This design was run with a modified .lib file in place of the original IHP SG13G2 PDK's. Gate delays, capacitances and power were changed (see the excerpt below), so these are not the results of the original IHP SG13G2. The PDK's .lef, .gds and wire RC files are unchanged.

--- src/rtl/trap_controller.sv ---
// trap_controller: machine-mode trap/mret sequencer that owns the trap CSRs and steers mux_privilege.
module trap_controller #(
   parameter logic [31:0] MTVEC_RESET = 32'h0000_0000
) (
   input  logic        I_clk,
   input  logic        I_rst,
   input  logic        I_valid,
   input  logic [31:0] I_pc,
   input  logic        I_exc_illegal,
   input  logic        I_exc_ecall,
   input  logic        I_mret,
   input  logic        I_irq_ext,
   input  logic        I_irq_timer,
   input  logic        I_csr_we,
   input  logic [11:0] I_csr_addr,
   input  logic [31:0] I_csr_wdata,
   output logic [31:0] O_csr_rdata,
   output logic        O_priv_en,
   output logic        O_priv_sel,
   output logic [31:0] O_mtvec,
   output logic [31:0] O_mepc,
   output logic        O_flush,
   output logic        O_busy
);
   typedef enum logic [1:0] {IDLE, TRAP, RET} state_t;
   localparam logic [11:0] A_MSTATUS = 12'h300;
   localparam logic [11:0] A_MIE     = 12'h304;
   localparam logic [11:0] A_MTVEC   = 12'h305;
   localparam logic [11:0] A_MEPC    = 12'h341;
   localparam logic [11:0] A_MCAUSE  = 12'h342;
   state_t      state, state_nxt;
   logic        m_ie, m_pie, m_eie, m_tie;
   logic [31:0] mtvec, mepc, mcause, cause;
   logic        idle_v, irq_e, irq_t, trap, ret, csr_wr;
   logic        unused_pc;
   assign unused_pc = ^I_pc[1:0];
   assign idle_v = (state == IDLE) && I_valid;
   assign irq_e  = I_irq_ext & m_eie & m_ie;
   assign irq_t  = I_irq_timer & m_tie & m_ie;
   assign trap   = idle_v & (I_exc_illegal | I_exc_ecall | irq_e | irq_t);
   assign ret    = idle_v & I_mret & ~trap;
   assign csr_wr = idle_v & I_csr_we & ~trap & ~ret;
   assign cause  = I_exc_illegal ? 32'h0000_0002 :
                   I_exc_ecall   ? 32'h0000_000B :
                   irq_e         ? 32'h8000_000B : 32'h8000_0007;
   // TRAP and RET last one cycle: trap/ret are only ever true in IDLE
   always_comb begin
      state_nxt = trap ? TRAP : ret ? RET : IDLE;
   end
   always_ff @(posedge I_clk or posedge I_rst) begin
      if (I_rst) state <= IDLE;
      else state <= state_nxt;
   end
   always_ff @(posedge I_clk or posedge I_rst) begin
      if (I_rst) begin
         m_ie   <= 1'b0;
         m_pie  <= 1'b0;
         m_eie  <= 1'b0;
         m_tie  <= 1'b0;
         mtvec  <= {MTVEC_RESET[31:2], 2'b00};
         mepc   <= 32'h0;
         mcause <= 32'h0;
      end else if (trap) begin
         mepc   <= {I_pc[31:2], 2'b00};
         mcause <= cause;
         m_pie  <= m_ie;
         m_ie   <= 1'b0;
      end else if (ret) begin
         m_ie   <= m_pie;
         m_pie  <= 1'b1;
      end else if (csr_wr) begin
         case (I_csr_addr)
            A_MSTATUS: begin
               m_ie  <= I_csr_wdata[3];
               m_pie <= I_csr_wdata[7];
            end
            A_MIE: begin
               m_tie <= I_csr_wdata[7];
               m_eie <= I_csr_wdata[11];
            end
            A_MTVEC:  mtvec  <= {I_csr_wdata[31:2], 2'b00};
            A_MEPC:   mepc   <= {I_csr_wdata[31:2], 2'b00};
            A_MCAUSE: mcause <= I_csr_wdata;
            default: ;
         endcase
      end
   end
   always_comb begin
      O_csr_rdata = 32'h0;
      case (I_csr_addr)
         A_MSTATUS: O_csr_rdata = {24'h0, m_pie, 3'b000, m_ie, 3'b000};
         A_MIE:     O_csr_rdata = {20'h0, m_eie, 3'b000, m_tie, 7'h00};
         A_MTVEC:   O_csr_rdata = mtvec;
         A_MEPC:    O_csr_rdata = mepc;
         A_MCAUSE:  O_csr_rdata = mcause;
         default:   O_csr_rdata = 32'h0;
      endcase
   end
   assign O_priv_en  = state != IDLE;
   assign O_priv_sel = state == RET;
   assign O_flush    = state != IDLE;
   assign O_busy     = state != IDLE;
   assign O_mtvec    = mtvec;
   assign O_mepc     = mepc;
endmodule

--- config.mk ---
export PLATFORM = ihp-sg13g2
export DESIGN_NAME = trap_controller
export DESIGN_NICKNAME = d
export VERILOG_FILES = /design/src/rtl/trap_controller.sv
export SDC_FILE = /design/constraint.sdc
export NUM_CORES = 1
export LEC_CHECK = 0
export ABC_AREA = 0
export CELL_PAD_IN_SITES_DETAIL_PLACEMENT = 0
export CELL_PAD_IN_SITES_GLOBAL_PLACEMENT = 1
export CORE_AREA = 30 30 176 179
export CTS_BUF_LIST = sg13g2_buf_4 sg13g2_buf_8
export CTS_CLUSTER_DIAMETER = 120
export DETAILED_ROUTE_END_ITERATION = 16
export DIE_AREA = 0 0 206 209
export DONT_BUFFER_PORTS = 1
export LIB_FILES = /design/modified/sg13g2_stdcell_typ_1p20V_25C.lib
export PLACE_DENSITY = 0.79
export SYNTH_ARGS = -nofsm -noshare
export SYNTH_HDL_FRONTEND = slang
export SYNTH_SLANG_ARGS = --single-unit
--- constraint.sdc ---
create_clock -name I_clk -period 3.5 [get_ports I_clk]
set_input_delay 1.05 -clock I_clk [delete_from_list [all_inputs] [get_ports I_clk]]
set_output_delay 1.05 -clock I_clk [all_outputs]
set_load 0.1 [all_outputs]
--- ihp-sg13g2_excerpts/config.mk ---
# Excerpt of ihp-sg13g2/config.mk
# The design's config.mk overrides what is set with ?=.
export DONT_USE_CELLS += \
sg13g2_lgcp_1 \
sg13g2_sighold \
sg13g2_slgcp_1 \
sg13g2_dfrbp_2
export CORE_MARGIN ?= 17.5
export PLACE_DENSITY ?= 0.65
export MIN_ROUTING_LAYER    ?= Metal2
export MAX_ROUTING_LAYER    ?= Metal5
--- ihp-sg13g2_excerpts/tech.lef ---
# Excerpt of ihp-sg13g2/lef/sg13g2_tech.lef
LAYER Metal2
  TYPE ROUTING ;
  DIRECTION VERTICAL ;
  PITCH 0.48 ;
  WIDTH 0.20 ;
END Metal2
LAYER Metal3
  TYPE ROUTING ;
  DIRECTION HORIZONTAL ;
  PITCH 0.42 ;
  WIDTH 0.20 ;
END Metal3
LAYER Metal4
  TYPE ROUTING ;
  DIRECTION VERTICAL ;
  PITCH 0.48 ;
  WIDTH 0.20 ;
END Metal4
LAYER Metal5
  TYPE ROUTING ;
  DIRECTION HORIZONTAL ;
  PITCH 0.42 ;
  WIDTH 0.20 ;
END Metal5
# Excerpt of ihp-sg13g2/lef/sg13g2_stdcell.lef
SITE CoreSite
  CLASS CORE ;
  SIZE 0.48 BY 3.78 ;
END CoreSite
--- ihp-sg13g2_excerpts/setRC.tcl ---
# Excerpt of ihp-sg13g2/setRC.tcl
# kohm/um and pF/um, for estimates until the routed wires are extracted.
set_layer_rc -layer Metal2 -resistance 2.53519E-03 -capacitance 1.69121E-04
set_layer_rc -layer Metal3 -resistance 1.54329E-03 -capacitance 1.82832E-04
set_layer_rc -layer Metal4 -resistance 6.31424E-04 -capacitance 1.66454E-04
set_layer_rc -layer Metal5 -resistance 6.84051E-04 -capacitance 8.57431E-05
set_wire_rc -signal -resistance 2.07259E-03 -capacitance 1.73072E-04
set_wire_rc -clock -resistance 2.48603E-03 -capacitance 1.44812E-04
--- ihp-sg13g2_excerpts/modified/cells.lib ---
/* modified .lib: these are not the original PDK's values */
/* Excerpt of the modified library that the flow read. It holds, for a selection of cell families,
   the type with the most instances after synthesis (run 1). Some cells of the worst setup path
   after layout (run 1) are included. Some of that path's arcs have their delay table, with only the
   index points near the path's slews and loads. Where several tables fit an arc's edges, the
   slowest sets its delay; tables that set no delay on this path are left out. The other tables are
   samples, cut to their first index points. Everything else is left out. */
/* /design/modified/sg13g2_stdcell_typ_1p20V_25C.lib (modified) */
library (sg13g2_stdcell_typ_1p20V_25C) {
  delay_model : table_lookup;
  capacitive_load_unit (1,pf);
  leakage_power_unit : "1pW";
  time_unit : "1ns";
  voltage_unit : "1V";
  input_threshold_pct_fall : 50;
  input_threshold_pct_rise : 50;
  nom_voltage : 1.2;
  output_threshold_pct_fall : 50;
  output_threshold_pct_rise : 50;
  slew_lower_threshold_pct_fall : 20;
  slew_lower_threshold_pct_rise : 20;
  slew_upper_threshold_pct_fall : 80;
  slew_upper_threshold_pct_rise : 80;
  power_lut_template (POWER_7x7ds1) {
    variable_1 : input_transition_time;
    variable_2 : total_output_net_capacitance;
  }
  lu_table_template (TIMING_DELAY_7x7ds1) {
    variable_1 : input_net_transition;
    variable_2 : total_output_net_capacitance;
  }
  power_lut_template (passive_POWER_7x1ds1) {
    variable_1 : input_transition_time;
  }
  cell (sg13g2_a22oi_1) {
    area : 10.8486;
    cell_leakage_power : 105.537;
    pin (Y) {
      direction : "output";
      function : "!((A1*A2)+(B1*B2))";
      timing () {
        related_pin : "A2";
        timing_sense : negative_unate;
        timing_type : combinational;
        when : "(A1 * B1)";
        cell_fall (TIMING_DELAY_7x7ds1) {
          index_1 ("0.0186, 0.0966, 0.174");
          index_2 ("0.001, 0.0234");
          values ( \
            "0.0551558, 0.163421", \
            "0.0895711, 0.20598", \
            "0.112984, 0.243212" \
          );
        }
      }
    }
    pin (A1) {
      direction : "input";
      capacitance : 0.00434505;
      rise_capacitance : 0.0043128;
      fall_capacitance : 0.00437731;
    }
    pin (A2) {
      direction : "input";
      capacitance : 0.00433397;
      rise_capacitance : 0.00440588;
      fall_capacitance : 0.00426206;
    }
    pin (B1) {
      direction : "input";
      capacitance : 0.00425302;
      rise_capacitance : 0.00444507;
      fall_capacitance : 0.00406098;
    }
    pin (B2) {
      direction : "input";
      capacitance : 0.00422155;
      rise_capacitance : 0.00431031;
      fall_capacitance : 0.0041328;
    }
  }
  cell (sg13g2_and2_1) {
    area : 9.072;
    cell_leakage_power : 75.6855;
    pin (X) {
      direction : "output";
      function : "(A*B)";
      timing () {
        related_pin : "A";
        timing_sense : positive_unate;
        timing_type : combinational;
        cell_rise (TIMING_DELAY_7x7ds1) {
          index_1 ("0.0186, 0.0966, 0.174");
          index_2 ("0.001, 0.0234, 0.039");
          values ( \
            "0.0742532, 0.151292, 0.200239", \
            "0.110306, 0.188434, 0.237297", \
            "0.133964, 0.213018, 0.262134" \
          );
        }
      }
    }
    pin (A) {
      direction : "input";
      capacitance : 0.00322905;
      rise_capacitance : 0.00323135;
      fall_capacitance : 0.00322674;
    }
    pin (B) {
      direction : "input";
      capacitance : 0.00322087;
      rise_capacitance : 0.00328866;
      fall_capacitance : 0.00315308;
    }
  }
  cell (sg13g2_buf_1) {
    area : 7.2576;
    cell_leakage_power : 78.3251;
    pin (X) {
      direction : "output";
      function : "A";
    }
    pin (A) {
      direction : "input";
      capacitance : 0.00282924;
      rise_capacitance : 0.00286591;
      fall_capacitance : 0.00279256;
    }
  }
  cell (sg13g2_buf_2) {
    area : 9.072;
    pin (X) {
      direction : "output";
      function : "A";
      timing () {
        related_pin : "A";
        timing_sense : positive_unate;
        timing_type : combinational;
        cell_rise (TIMING_DELAY_7x7ds1) {
          index_1 ("0.0186, 0.0966");
          index_2 ("0.001, 0.0468, 0.078");
          values ( \
            "0.0874665, 0.196875, 0.265149", \
            "0.145873, 0.256968, 0.325166" \
          );
        }
      }
    }
    pin (A) {
      direction : "input";
      capacitance : 0.00327407;
      rise_capacitance : 0.00332875;
      fall_capacitance : 0.0032194;
    }
  }
  cell (sg13g2_buf_8) {
    area : 23.5872;
    pin (X) {
      direction : "output";
      function : "A";
      timing () {
        related_pin : "A";
        timing_sense : positive_unate;
        timing_type : combinational;
        cell_rise (TIMING_DELAY_7x7ds1) {
          index_1 ("0.0186, 0.0966, 0.174");
          index_2 ("0.001, 0.1872, 0.312");
          values ( \
            "0.0871578, 0.200789, 0.269222", \
            "0.146138, 0.261604, 0.329804", \
            "0.184511, 0.303039, 0.371093" \
          );
        }
      }
    }
    pin (A) {
      direction : "input";
      capacitance : 0.0107072;
      rise_capacitance : 0.0108861;
      fall_capacitance : 0.0105284;
    }
  }
  cell (sg13g2_dfrbpq_1) {
    area : 48.9888;
    cell_leakage_power : 280.784;
    pin (Q) {
      direction : "output";
      function : "IQ";
      timing () {
        related_pin : "CLK";
        timing_sense : non_unate;
        timing_type : rising_edge;
        cell_rise (TIMING_DELAY_7x7ds1) {
          index_1 ("0.0186, 0.0966, 0.174");
          index_2 ("0.001, 0.0234");
          values ( \
            "0.190701, 0.270298", \
            "0.236537, 0.316836", \
            "0.267853, 0.348005" \
          );
        }
      }
    }
    pin (CLK) {
      direction : "input";
      capacitance : 0.00304665;
      rise_capacitance : 0.00326629;
      fall_capacitance : 0.0027904;
      internal_power () {
        rise_power (passive_POWER_7x1ds1) {
          index_1 ("0.0186, 0.0966, 0.174");
          values ( \
            "0.00839557, 0.00810198, 0.00812204" \
          );
        }
      }
    }
    pin (D) {
      direction : "input";
      capacitance : 0.00156158;
      rise_capacitance : 0.00155048;
      fall_capacitance : 0.00157269;
    }
    pin (RESET_B) {
      direction : "input";
      capacitance : 0.00559533;
      rise_capacitance : 0.00560625;
      fall_capacitance : 0.00558622;
    }
    ff (IQ,IQN) {
      clear : "RESET_B'";
      clocked_on : "CLK";
      next_state : "D";
    }
  }
  cell (sg13g2_inv_1) {
    area : 5.4432;
    cell_leakage_power : 53.5527;
    pin (Y) {
      direction : "output";
      function : "!(A)";
      timing () {
        related_pin : "A";
        timing_sense : negative_unate;
        timing_type : combinational;
        cell_rise (TIMING_DELAY_7x7ds1) {
          index_1 ("0.0186, 0.0966, 0.174");
          index_2 ("0.001, 0.0234, 0.039");
          values ( \
            "0.0232381, 0.0959335, 0.144795", \
            "0.0450117, 0.143938, 0.194746", \
            "0.055889, 0.181964, 0.238698" \
          );
        }
      }
    }
    pin (A) {
      direction : "input";
      capacitance : 0.0031542;
      rise_capacitance : 0.00321112;
      fall_capacitance : 0.00309728;
    }
  }
  cell (sg13g2_mux2_1) {
    area : 18.144;
    cell_leakage_power : 211.852;
    pin (X) {
      direction : "output";
      function : "(!S*A0)+(S*A1)";
      timing () {
        related_pin : "A0";
        timing_sense : positive_unate;
        timing_type : combinational;
        cell_rise (TIMING_DELAY_7x7ds1) {
          index_1 ("0.0186, 0.0966");
          index_2 ("0.001, 0.0234, 0.039");
          values ( \
            "0.101869, 0.192928, 0.250164", \
            "0.147661, 0.239148, 0.296509" \
          );
        }
      }
      internal_power () {
        related_pin : "S";
        rise_power (POWER_7x7ds1) {
          index_1 ("0.0186, 0.0966, 0.174");
          index_2 ("0.001, 0.0234");
          values ( \
            "0.0058999, 0.00614729", \
            "0.00584053, 0.00607537", \
            "0.00582025, 0.00600907" \
          );
        }
      }
    }
    pin (A0) {
      direction : "input";
      capacitance : 0.00361472;
      rise_capacitance : 0.00366991;
      fall_capacitance : 0.0035595;
    }
    pin (A1) {
      direction : "input";
      capacitance : 0.00374999;
      rise_capacitance : 0.00380497;
      fall_capacitance : 0.00369502;
    }
    pin (S) {
      direction : "input";
      capacitance : 0.0065654;
      rise_capacitance : 0.00662557;
      fall_capacitance : 0.00650524;
    }
  }
  cell (sg13g2_nand2_1) {
    area : 7.2576;
    cell_leakage_power : 69.0588;
    pin (Y) {
      direction : "output";
      function : "!(A*B)";
      internal_power () {
        related_pin : "B";
        rise_power (POWER_7x7ds1) {
          index_1 ("0.0186, 0.0966");
          index_2 ("0.001, 0.0234");
          values ( \
            "0.0020716, 0.00222829", \
            "0.00190959, 0.00208372" \
          );
        }
      }
    }
    pin (A) {
      direction : "input";
      capacitance : 0.00363627;
      rise_capacitance : 0.00368883;
      fall_capacitance : 0.00358372;
    }
    pin (B) {
      direction : "input";
      capacitance : 0.00375243;
      rise_capacitance : 0.003901;
      fall_capacitance : 0.00360385;
    }
  }
  cell (sg13g2_nand2_2) {
    area : 10.8864;
    pin (Y) {
      direction : "output";
      function : "!(A*B)";
      timing () {
        related_pin : "A";
        timing_sense : negative_unate;
        timing_type : combinational;
        cell_rise (TIMING_DELAY_7x7ds1) {
          index_1 ("0.0966, 0.174, 0.3294, 0.6408");
          index_2 ("0.001, 0.0468, 0.078");
          values ( \
            "0.0514429, 0.170745, 0.229984", \
            "0.0632594, 0.215111, 0.281362", \
            "0.0774258, 0.284261, 0.367715", \
            "0.0924564, 0.384045, 0.496672" \
          );
        }
      }
    }
    pin (A) {
      direction : "input";
      capacitance : 0.00704544;
      rise_capacitance : 0.00716212;
      fall_capacitance : 0.00692878;
    }
    pin (B) {
      direction : "input";
      capacitance : 0.00719854;
      rise_capacitance : 0.00749991;
      fall_capacitance : 0.00689718;
    }
  }
  cell (sg13g2_nor2_1) {
    area : 7.2576;
    cell_leakage_power : 71.3142;
    pin (Y) {
      direction : "output";
      function : "!(A+B)";
    }
    pin (A) {
      direction : "input";
      capacitance : 0.00428736;
      rise_capacitance : 0.00424717;
      fall_capacitance : 0.00432754;
    }
    pin (B) {
      direction : "input";
      capacitance : 0.00411587;
      rise_capacitance : 0.00421981;
      fall_capacitance : 0.00401193;
    }
  }
  cell (sg13g2_nor2_2) {
    area : 10.8864;
    pin (Y) {
      direction : "output";
      function : "!(A+B)";
      timing () {
        related_pin : "B";
        timing_sense : negative_unate;
        timing_type : combinational;
        cell_rise (TIMING_DELAY_7x7ds1) {
          index_1 ("0.0186, 0.0966");
          index_2 ("0.0234, 0.039");
          values ( \
            "0.130106, 0.189917", \
            "0.174547, 0.235702" \
          );
        }
      }
    }
    pin (A) {
      direction : "input";
      capacitance : 0.00818268;
      rise_capacitance : 0.00811822;
      fall_capacitance : 0.00824715;
    }
    pin (B) {
      direction : "input";
      capacitance : 0.00790209;
      rise_capacitance : 0.00810908;
      fall_capacitance : 0.00769509;
    }
  }
  cell (sg13g2_o21ai_1) {
    area : 9.072;
    cell_leakage_power : 72.1848;
    pin (Y) {
      direction : "output";
      function : "!((A1+A2)*B1)";
      timing () {
        related_pin : "A1";
        timing_sense : negative_unate;
        timing_type : combinational;
        cell_rise (TIMING_DELAY_7x7ds1) {
          index_1 ("0.0186, 0.0966");
          index_2 ("0.001, 0.0234");
          values ( \
            "0.0915729, 0.306369", \
            "0.130627, 0.350764" \
          );
        }
      }
    }
    pin (A1) {
      direction : "input";
      capacitance : 0.003911;
      rise_capacitance : 0.00401845;
      fall_capacitance : 0.00380355;
    }
    pin (A2) {
      direction : "input";
      capacitance : 0.0038751;
      rise_capacitance : 0.00409195;
      fall_capacitance : 0.00365825;
    }
    pin (B1) {
      direction : "input";
      capacitance : 0.00372317;
      rise_capacitance : 0.00382756;
      fall_capacitance : 0.00361878;
    }
  }
  cell (sg13g2_or2_1) {
    area : 9.072;
    pin (X) {
      direction : "output";
      function : "(A+B)";
      timing () {
        related_pin : "A";
        timing_sense : positive_unate;
        timing_type : combinational;
        cell_fall (TIMING_DELAY_7x7ds1) {
          index_1 ("0.0186, 0.0966");
          index_2 ("0.001, 0.0234, 0.039");
          values ( \
            "0.138165, 0.23449, 0.288172", \
            "0.181911, 0.279461, 0.333191" \
          );
        }
      }
    }
    pin (A) {
      direction : "input";
      capacitance : 0.00274031;
      rise_capacitance : 0.00272982;
      fall_capacitance : 0.00275079;
    }
    pin (B) {
      direction : "input";
      capacitance : 0.0025498;
      rise_capacitance : 0.00260735;
      fall_capacitance : 0.00249225;
    }
  }
  cell (sg13g2_or4_1) {
    area : 14.5152;
    cell_leakage_power : 100.528;
    pin (X) {
      direction : "output";
      function : "(A+B+C+D)";
      timing () {
        related_pin : "C";
        timing_sense : positive_unate;
        timing_type : combinational;
        cell_fall (TIMING_DELAY_7x7ds1) {
          index_1 ("0.0186, 0.0966");
          index_2 ("0.001, 0.0234");
          values ( \
            "0.247695, 0.376787", \
            "0.285879, 0.415923" \
          );
        }
      }
    }
    pin (A) {
      direction : "input";
      capacitance : 0.00287251;
      rise_capacitance : 0.00288713;
      fall_capacitance : 0.00285789;
    }
    pin (B) {
      direction : "input";
      capacitance : 0.00277184;
      rise_capacitance : 0.0028108;
      fall_capacitance : 0.00273289;
    }
    pin (C) {
      direction : "input";
      capacitance : 0.00273547;
      rise_capacitance : 0.00279206;
      fall_capacitance : 0.0026789;
    }
    pin (D) {
      direction : "input";
      capacitance : 0.00264434;
      rise_capacitance : 0.00276009;
      fall_capacitance : 0.00252859;
    }
  }
  cell (sg13g2_tielo) {
    area : 7.2576;
    cell_leakage_power : 53.2202;
    pin (L_LO) {
      direction : "output";
      function : "0";
    }
  }
}
# results with the modified .lib
# Yosys cells after proc, flatten, opt, wreduce, memory -nomap -nowiden
# Cells that the tools add are included.
# word_totals
register_bits	100
input_bits	85
out_inout_bits	100
word_cells	65
# classes
eq_ne	7
muxes	22
bitwise_logic	15
n_reduce_logical	13
# op_table
cell	n
32-bit 2-to-1 mux	10
32-bit one-hot mux with 5 select lines	1
12-bit by 10-bit == test with 1-bit output (second input constant)	5
1-bit bitwise AND	10
1-bit 2-to-1 mux	8
4-bit AND reduction	2
2-bit nonzero test	4
3-bit AND reduction	2
3-bit nonzero test	2
2-bit 2-to-1 mux	2
4-bit 2-to-1 mux	1
1-bit bitwise OR	3
2-bit == test (second input constant)	1
2-bit zero test	1
2-bit != test (second input constant)	1
1-bit NOT	2
2-bit AND reduction	1
1-bit logical AND	1

# Depth between registers and ports, before layout
# Gate-level depths: netlist (run 1).
# logic_depth
depth_word	12
depth_mapped	9
mapped_depth_nobuf	6

# Worst setup path after synthesis (run 1)
# No wires, ideal clock.
# synth_path
path_kind	input -> output
startpoint	input I_csr_addr[10]
endpoint	output O_csr_rdata[10]
arrival_time_ps	2945
t_required_ps	2450
setup_slack_ps	-495
path_stages	8
path_buffers	3
path_cell_list	or2_1 > or4_1 > buf_4 > nor3_1 > buf_2 > buf_2 > nand2_1 > nand2_1
# synth_via
elab_chain_len	2
elab_cells_between_ends	6
cone_classes	eq/ne (5); mux (1)
# synth_rtl
element	line_no	source
from (decl)	15	input logic [11:0] I_csr_addr,
12-bit by 10-bit == test with 1-bit output	90	case (I_csr_addr)
32-bit one-hot mux with 5 select lines *	90	
to (decl)	17	output logic [31:0] O_csr_rdata,
# Mark *: on every way between the ends. The rest lies on a longest branch, timed or not.

# Final worst setup path (run 1)
# Same ends and word-level chain as after synthesis.

# Use of the excerpt's cells after synthesis (run 1)
# synth_cell_usage
lib_cell	n	area_um2
nand2_1	148	1074.1
dfrbpq_1	98	4800.9
a22oi_1	35	379.7
mux2_1	33	598.8
buf_1	20	145.2
buf_2	16	145.2
buf_8	13	306.6
nor2_1	8	58.1
and2_1	7	63.5
o21ai_1	7	63.5
inv_1	6	32.7
or4_1	3	43.5
or2_1	1	9.1
tielo	1	7.3
other types (15)	163	1651.1
total	559	9379.1

# Cell delays on the worst setup path of the routed design (run 1)
# Loads are pin plus wire capacitance. Wire resistance can move a delay away from a plain table lookup.
# layout_path_start
path_kind	input -> output
input_arrival_ns	1.0500
# layout_arcs
lib_cell	arc	edge_in_out	input_wire_delay_ns	input_transition_ns	load_pF	arc_delay_ns
or2_1	A to X	fall to fall	0.0001	0.0002	0.0067	0.1522
or4_1	C to X	fall to fall	0.0000	0.0551	0.0164	0.3545
buf_2	A to X	fall to fall	0.0004	0.1286	0.0129	0.1929
nor2_2	B to Y	fall to rise	0.0001	0.0550	0.0238	0.1522
buf_8	A to X	rise to rise	0.0002	0.1642	0.0803	0.2285
buf_2	A to X	rise to rise	0.0010	0.0877	0.0134	0.1690
a22oi_1	A2 to Y	rise to fall	0.0002	0.0624	0.0086	0.1129
nand2_2	A to Y	fall to rise	0.0001	0.1938	0.0146	0.1122
buf_8	A to X	rise to rise	0.0002	0.0911	0.1074	0.2059
# layout_path_end
arrival_time_ns	2.7357
t_required_ns	2.4500
setup_slack_ns	-0.2857

# results with the modified .lib
==> results.md, run 1 <==
* Largest family of logic cells by synthesized area: simple AND/OR/NAND/NOR gates
* Fillers at between 1k and 1.5k
* Vias in the first global route at approximately 4.7k
* Failing checks: fanout limit, setup timing
* Metal4 routed WL at 440 µm
* Max clock buf depth at 2
* Die area at 43100 µm²
* Reg2reg setup slack at 1.03 ns
* Max Fclk at 264 MHz
* Peak supply drop at between 4000 and 5000 µV
* Xor/xnor share of the synthesized area at 0
* Fin cells at approximately 670
* Critical-path cell list: or2_1, or4_1, buf_2, nor2_2, buf_8, buf_2, a22oi_1, nand2_2, buf_8
* Critical Path Fanout Max at 8
* Area fraction of the dominant cell type after synthesis at 0.512
* Sequential Power Share at 0.653
* FF-to-FF path depth at 7
* Detailed-route DRC error count at 0
* Area grow syn2layout at 20.2%
* Outcome: finished, violations left
* GR Overflow Total at 0
* Clock power frac at 0.278
* Lkg Pwr at 624 nW
* Most frequent cell after synthesis: nand2_1
* Ys Warns at 1
* Worst setup SP type: input pin
* RSZ-0062 raised after global routing: true
* Crit end category: output pin
* Crit path DAT at around 2.7 ns
* Gate Count Post-Synth at ~560
* CP startpoint: I_csr_addr[10]
* Max Cap Violations at 0
* Flops & latches, synth at 98
* Final setup viols at 31
* RD Place Congestion at 0.561
* Hold EP: mcause[22]
* Core area at about 21000 µm²
* CTS tree: built
* Worst-margin pin slew at 0.696 ns
* Hold Crit Class: flop to flop
* Via Count at 4437
* TritonCTS Buffers at 17
* Post-synthesis sequential area ratio at 0.512
* Reg2Reg Launch Point: m_eie
* CTS HTree Levels at 4
* ANT cells at 0
* Mean Syn Cell Area at 16.8 µm²
* Sink Count at 98
* WHS Path Cells at 2
* Synth top cells by count: nand2_1, dfrbpq_1, nand3_1
* Worst Skew at about 0.0084 ns
* Initial antenna violation count at 0
* Post-layout minimum cycle time at roughly 3.8 ns
* Tap cells at 0
* Worst-path clk slew at 0.06 ns
* Data required, critical path at 2.45 ns
* Max-fanout violation count at 1
* Nets@finish at 744
* Simple-Gate Fraction of Synth Area at 0.274
* Critical R2R Capture: O_mepc[20]
* Multi-input gate area in the final layout at 4080 µm²
* Clk Latency, worst-skew pair at 0.42 ns
* Global-route wire length before repair at ~36000 µm
* DRT Wirelength at approximately 25000 µm
* Dpl ws at -0.395 ns
* Starting Density at 0.438
* DP Wirelength at a little over 20000 µm
* Metal2 wire length at 13100 µm
* Leading area contributor after synthesis: dfrbpq_1
* Register area at 4800 µm²
* Top_reg_cell synth: dfrbpq_1
* Netlist cell types at 29
* Drt initial violations at between 200 and 300
* Cell Int Power at 0.00154 W
* Die W at 206 µm
* CP peak stage delay at approximately 0.35 ns
* I/O pins at 185
* Sw Pwr at 0.000677 W
* Largest net degree at the start of global routing at 17
* Synth top area cells: dfrbpq_1, nand2_1, nand3_1
* Setup WS post-layout at -0.286 ns
* WL/cell at around 37 µm
* IO Port Bufs at 0
* Setup TNS Final at -7.09 ns
* Layout cell share with drive strength beyond 1 at 0.197
* Hold Path Origin: mcause[22]
* Worst Path Buf+Inv at 4
* Hold Vio Cnt, Final at 0
* Mux contribution to synthesized area at 0.0638
* Hold buffer count at CTS at 0
* Critical path's top delay family: buffers and inverters
* Core Rows at 39
* Post-Synthesis Cell Area at 9380 µm²
* Placed Cells at 636
* Sw Ratio at 0.305
* Vias per inst at 6.61
* Metal3 wire length at ~11000 µm
* Power Dens Cells at 197 nW/µm²
* Max Slew Vio Count at 0
* Crit Path Category: input pin to output pin
* Die H at 209 µm
* Tcrit/Tclk final at 1.08
* Routed Antenna Nets at 0
* Fraction of power consumed by combinational cells at 0.068
* DRT Pass-1 Iters at 4
* Slowest-stage cell, CP: or4_1
* Global-route usage over all layers at 0.0761
* Max-slew headroom at 0.722
* Root Driver: buf_8
* Compound-Gate Fraction of Synth Area at 0.0776
-- cell usage in the layout (no fill, tap or decap), drive strengths merged, types with 8 or more instances in the layout --
master / Yosys / layout
dfrbpq: 98 / 98
nand3b: 31 / 31
inv: 6 / 20
nor2: 8 / 8
a22oi: 35 / 35
a21oi: 30 / 30
nand3: 75 / 75
buf: 52 / 147
nand2: 148 / 148
mux2: 33 / 33
-- routing by layer --
metal / global-route usage / part of all wire
Metal5: 0 / 0
Metal4: 0 / 0.018
Metal3: 0.125 / 0.45
Metal2: 0.185 / 0.53
-- cell families (layout without fill, tap and decap cells) --
kind of cell / after synthesis / in the layout
muxes: 33 / 33
DFF: 98 / 98
other: 1 / 4
AOI/OAI and AO/OA: 73 / 73
and+or+nand+nor: 296 / 296
buffers and inverters: 58 / 167
-- tightest hold or removal path, cell delays in order, from the launching register on --
cell      delay, ns
dfrbpq_1       0.24
nand2_1        0.06
a21oi_1        0.06
-- worst max-delay path by stage --
stage / cells past startpoint / slack, ns / end
detailed placement: 8 / -0.40 / O_csr_rdata[21]
global route: 9 / -0.38 / O_csr_rdata[23]
finish: 9 / -0.29 / O_csr_rdata[10]
floorplan: 7 / -0.33 / O_csr_rdata[11]
CTS: 9 / -0.31 / O_csr_rdata[20]
global placement: 8 / -0.30 / O_csr_rdata[21]
-- layout make-up --
type                            count  area share
Timing Repair Buffer              130       0.165
Inverter                            6     0.00290
Sequential cell                    98       0.426
Tie cell                            4     0.00257
Clock inverter                     14     0.00676
Multi-Input combinational cell    402       0.362
Clock buffer                       17      0.0356
-- what timing repair did --
| item | in CTS | in global routing |
|---|---|---|
| setup buffers | 4 | 1 |
| endpoints found under the hold margin | 0 | 0 |
| setup endpoints to repair | 31 | 32 |
| pin swaps | 10 | 4 |
| gates resized for setup | 26 | 3 |
-- power by group through the flow --
| stage | registers (W) | clock network [W] | logic [W] |
|---|---|---|---|
| 6_report | 0.00145 | 0.000618 | 0.000151 |
| 5_1_grt | 0.00146 | 0.000669 | 0.000166 |
| 4_1_cts | 0.00145 | 0.000630 | 0.000151 |
| 3_5_place_dp | 0.00147 | 0 | 0.000150 |
| 3_3_place_gp | 0.00147 | 0 | 0.000145 |
| 2_1_floorplan | 0.00146 | 0 | 0.000110 |
-- flip-flops by register name, summed over array words and instances (netlist names) --
signal   count
m_eie        1
m_tie        1
m_ie         1
O_mepc      30
m_pie        1
O_mtvec     30
mcause      32
state        2
-- stage by stage --
| step | total power (W) | instance area, µm² | util | hold WS [ns] |
|---|---|---|---|---|
| floorplan | 0.00157 | 9580 | - | 0.357 |
| global placement | 0.00161 | 10600 | 0.493 | 0.370 |
| detailed placement | 0.00162 | 10600 | 0.493 | 0.382 |
| CTS | 0.00223 | 11300 | 0.525 | 0.401 |
| global route | 0.00229 | 11300 | 0.526 | 0.425 |
| finish | 0.00222 | 11300 | 0.526 | 0.400 |
(Power assumes the default switching activity.)
==> run 2, diff against run 1 <==
--- a/config.mk
+++ b/config.mk
@@ -8,14 +8,13 @@
 export ABC_AREA = 0
 export CELL_PAD_IN_SITES_DETAIL_PLACEMENT = 0
 export CELL_PAD_IN_SITES_GLOBAL_PLACEMENT = 1
-export CORE_AREA = 30 30 176 179
-export CTS_BUF_LIST = sg13g2_buf_4 sg13g2_buf_8
+export CORE_AREA = 30 30 178 181
 export CTS_CLUSTER_DIAMETER = 120
 export DETAILED_ROUTE_END_ITERATION = 16
-export DIE_AREA = 0 0 206 209
+export DIE_AREA = 0 0 208 211
 export DONT_BUFFER_PORTS = 1
 export LIB_FILES = /design/modified/sg13g2_stdcell_typ_1p20V_25C.lib
-export PLACE_DENSITY = 0.79
+export PLACE_DENSITY = 0.77
 export SYNTH_ARGS = -nofsm -noshare
 export SYNTH_HDL_FRONTEND = slang
 export SYNTH_SLANG_ARGS = --single-unit
# results with the modified .lib
==> results.md, run 2 (synthesis gave the netlist of run 1 again) <==
* DRT Pass-1 Iters at 4
* Starting Density at 0.432
* Worst Skew at ~0.0045 ns
* Global-route wire length before repair at 37100 µm
* Worst-path clk slew at 0.06 ns
* Die W at ~210 µm
* Core Util, Final at 0.537
* Max Fclk at 262 MHz
* Largest net degree at the start of global routing at 17
* Hold Vio Cnt, Final at 0
* Worst-margin pin slew at 0.754 ns
* FF-to-FF path depth at 7
* Power Dens Cells at 220 nW/µm²
* Detailed-route DRC error count at 0
* Final setup viols at 32
* Setup WS post-layout at -0.312 ns
* Initial antenna violation count at 0
* Crit Path Category: input pin to output pin
* Timing endpoint of the critical path: O_csr_rdata[12]
* TritonCTS Buffers at 17
* Peak supply drop at 3240 µV
* Fillers at 1188
* Max reg flops at 32
* WL/cell at 37.5 µm
* Data required, critical path at about 2.5 ns
* Reg2reg setup slack at 0.92 ns
* IO Port Bufs at 0
* Dpl ws at -0.350 ns
* Vias per inst at 6.61
* Tcrit/Tclk final at 1.09
* Max Slew Vio Count at 0
* Critical Path Fanout Max at 8
* Routed Antenna Nets at 0
* ANT cells at 0
* Max-slew headroom at 0.699
* CP startpoint: I_csr_addr[10]
* Core Rows at 39
* RSZ-0062 raised after global routing: true
* Core area at 21700 µm²
* Global-route usage over all layers at 0.0769
* Crit end category: output pin
* Area grow syn2layout at 24.5%
* I/O pins at 185
* CTS HTree Levels at 4
* Post-layout minimum cycle time at 3.81 ns
* Leading cell type in the layout, fill and taps excluded: nand2_1
* DRT Wirelength at 25700 µm
* Max-fanout violation count at 1
* WHS Path Cells at 2
* Failing checks: fanout limit, setup timing
* Worst setup SP type: input pin
* Commonest cells after routing, fill and taps aside: nand2_1, dfrbpq_1, nand3_1, buf_1, buf_8
* Sink Count at 98
* Clk Latency, worst-skew pair at ~0.56 ns
* DP Wirelength at 21200 µm
* Via Count at about 4.5k
* Reg with most FFs: mcause
* Outcome: finished, violations left
* Max Cap Violations at 0
* Die area at 43900 µm²
* Vias in the first global route at roughly 4.7k
* Root Driver: buf_8
* Max clock buf depth at 2
* Die H at ~210 µm
* RD Place Congestion at 0.554
* Drt initial violations at ~290
* Nets@finish at about 760
* Layout cell share with drive strength beyond 1 at 0.185
* Crit path DAT at 2.76 ns
* CTS tree: built
* GR Overflow Total at 0
* Tap cells at 0
* Reg2Reg Launch Point: m_eie
* Hold Crit Class: flop to flop
* Lkg Pwr at 627 nW
* Critical R2R Capture: O_mepc[26]
[run 2: worst max-delay path, stage by stage]
cell	delay, ns
or2_1	0.17
or4_1	0.36
buf_2	0.19
nor2_2	0.16
buf_8	0.22
buf_16	0.14
a22oi_1	0.11
nand2_2	0.14
buf_8	0.21
[run 2: layer usage]
layer   up-vias  global-route usage  wire, µm
Metal1     2249                   -         -
Metal2     2173               0.184     13000
Metal3      104               0.129     12100
Metal4        0                   0       605
Metal5        -                   0         0
[run 2: worst min path at each step]
stage,to,startpoint
after floorplan,mcause[11],mcause[11]
after global placement,mcause[27],mcause[27]
after detailed placement,mcause[11],mcause[11]
after CTS,mcause[11],mcause[11]
after global routing,mcause[29],mcause[29]
final,mcause[23],mcause[23]
[run 2: what timing repair did]
item                       4_1_cts  5_1_grt
setup endpoints to repair       31       32
setup buffers                    5        4
pin swaps                        0        7
hold buffers                     0        0
gates resized for setup          2       12
[run 2: metrics by stage]
step	instance area (µm²)	cells	TNS (ns)	power, W	hold slack (ns)
6_report	11700	685	-8.30	0.00257	0.396
5_1_grt	11700	685	-10.66	0.00265	0.424
4_1_cts	11500	681	-8.41	0.00259	0.395
3_5_place_dp	10700	645	-9.18	0.00163	0.374
3_3_place_gp	10700	645	-8.45	0.00162	0.371
2_1_floorplan	9580	562	-8.35	0.00157	0.357
[run 2: final cells by class]
cell class	instances	area, µm²	share of cell area
clock buffer	17	749	0.0642
clock inverter	14	76.2	0.00653
inverter	6	32.7	0.00280
multi-input combinational	402	4050	0.347
sequential	98	4800	0.411
tie	4	29.0	0.00249
timing repair buffer	144	1940	0.166
[run 2: report_power, final]
| group | switching [W] | internal (W) |
|---|---|---|
| Combinational | 0.000118 | 0.0000450 |
| Sequential | 0.000238 | 0.00120 |
| Clock | 0.000389 | 0.000574 |
| Total | 0.000746 | 0.00182 |
==> run 3, diff against run 2 <==
--- a/config.mk
+++ b/config.mk
@@ -14,7 +14,7 @@
 export DIE_AREA = 0 0 208 211
 export DONT_BUFFER_PORTS = 1
 export LIB_FILES = /design/modified/sg13g2_stdcell_typ_1p20V_25C.lib
-export PLACE_DENSITY = 0.77
+export PLACE_DENSITY_LB_ADDON = 0.1
 export SYNTH_ARGS = -nofsm -noshare
 export SYNTH_HDL_FRONTEND = slang
 export SYNTH_SLANG_ARGS = --single-unit
# results with the modified .lib
==> results.md, run 3 (synthesis gave the netlist of run 1 again) <==
* Tcrit/Tclk final at 1.09
* RSZ-0062 raised after global routing: true
* Tap cells at 0
* Fin cells at 692
* Largest net degree at the start of global routing at 17
* DRT Wirelength at 25400 µm
* IO Port Bufs at 0
* Global-route usage over all layers at 0.0767
* Drt initial violations at 211
* Max Fclk at 262 MHz
* Lkg Pwr at 612 nW
* Routed Antenna Nets at 0
* Crit path DAT at 2.76 ns
* Placed Cells at 650
* Max Slew Vio Count at 0
* Power Dens Cells at 218 nW/µm²
* CTS tree: built
* Area grow syn2layout at 25.9%
* Setup WS post-layout at -0.314 ns
* Metal3 wire length at between 10000 and 15000 µm
* Global-route wire length before repair at 37000 µm
* Dpl ws at -0.429 ns
* Core area at 21700 µm²
* Clk Latency, worst-skew pair at 0.55 ns
* Vias in the first global route at 4678
* Crit Path Category: input pin to output pin
* Detailed-route DRC error count at 0
* Critical Path Fanout Max at 8
* Cell Int Power at 0.00182 W
* Max-slew headroom at 0.715
* Metal2 wire length at 13600 µm
* Design Area, Final at roughly 12000 µm²
* Peak supply drop at 4340 µV
* Top sig layer: Metal4
* Max-fanout violation count at 1
* Sw Pwr at around 0.00075 W
* Clock power frac at 0.377
* Crit end category: output pin
* Setup TNS Final at -8.67 ns
* Via Count at 4391
* Root Driver: buf_8
* Sw Ratio at 0.291
* Sequential Power Share at 0.561
* Die area at 43900 µm²
* TritonCTS Buffers at 17
* Leading cell type in the layout, fill and taps excluded: nand2_1
* Die W at 208 µm
* I/O pins at 185
* Hold Crit Class: flop to flop
* Commonest cells after routing, fill and taps aside: nand2_1, dfrbpq_1, buf_1, nand3_1, buf_8
* Fraction of power consumed by combinational cells at 0.062
* Initial antenna violation count at 0
* Failing checks: fanout limit, setup timing
* Core Util, Final at 0.544
* DP Wirelength at 20700 µm
* WL/cell at ~37 µm
* Outcome: finished, violations left
* Starting Density at 0.432
* Die H at 211 µm
* Vias per inst at roughly 6.3
* Worst Skew at between 0.005 and 0.006 ns
* Final setup viols at 32
* Worst-margin pin slew at ~0.71 ns
* Metal4 routed WL at 191 µm
* Data required, critical path at 2.45 ns
* Core Rows at 39
* Dpl cell area at 10700 µm²
* Reg with most FFs: mcause
* Sink Count at 98
* DRT Pass-1 Iters at 4
* CTS HTree Levels at 4
* Nets@finish at 765
* Worst-path clk slew at ~0.06 ns
* RD Place Congestion at 0.566
* Max reg flops at 32
* Post-layout minimum cycle time at 3.81 ns
* ANT cells at 0
* Layout cell share with drive strength beyond 1 at 0.188
* Max clock buf depth at 2
* Worst setup SP type: input pin
* Hold Vio Cnt, Final at 0
* GR Overflow Total at 0
* Max Cap Violations at 0
==> run 3: cell types whose count changed in the layout (fill, tap and decap cells not counted), sizes merged <==
| cell | before | now |
|---|---|---|
| buf | 161 | 168 |
==> run 3: final timing paths <==
check | cells after the start | start | end | slack, ns
max in group asynchronous | 3 | I_rst | m_ie | 1.65
hold reg to reg | 2 | mcause[25] | mcause[25] | 0.40
setup / recovery | 9 | I_csr_addr[10] | O_csr_rdata[26] | -0.31
min in group asynchronous | 1 | I_rst | O_mepc[13] | 0.87
hold / removal | 2 | mcause[25] | mcause[25] | 0.40
setup reg to reg | 7 | state[0] | O_mepc[24] | 1.01
==> run 3: metrics by stage <==
step	hold WS (ns)	power, W
after floorplan	0.357	0.00157
after global placement	0.371	0.00162
after detailed placement	0.381	0.00162
after CTS	0.400	0.00259
after global routing	0.417	0.00265
final	0.395	0.00257
==> run 3: cell type report <==
cell class,instances,area [µm²]
Clock buffer,17,749
Tie cell,4,29.0
Fill cell,1234,9920
Timing Repair Buffer,151,2050
Sequential cell,98,4800
Multi-Input combinational cell,402,4070
Inverter,6,32.7
Clock inverter,14,76.2
==> run 3: power by group through the flow <==
stage,sequential (W),combinational (W),clock [W]
3_3_place_gp,0.00146,0.000156,0
6_report,0.00144,0.000160,0.000970
3_5_place_dp,0.00146,0.000160,0
4_1_cts,0.00144,0.000161,0.000989
2_1_floorplan,0.00146,0.000110,0
5_1_grt,0.00145,0.000178,0.00103
==> run 3: per-layer routing <==
metal,up-vias,global-route usage
Metal1,2257,-
Metal2,2091,0.185
Metal3,43,0.126
Metal4,0,0.000493
Metal5,-,0
==> run 3: what timing repair did <==
| action | in CTS | in global routing |
|---|---|---|
| pin swaps | 15 | 5 |
| endpoints found under the setup margin | 32 | 32 |
| hold buffers | 0 | 0 |
| gates resized for setup | 13 | 17 |
| setup buffers | 6 | 6 |
==> run 3: worst max-delay path, cell delays in order <==
cell and delay [ns]:
or2_1 0.15, or4_1 0.38, buf_2 0.21, nor2_2 0.16
buf_8 0.23, buf_16 0.15, a22oi_1 0.12, nand2_2 0.11
buf_8 0.20
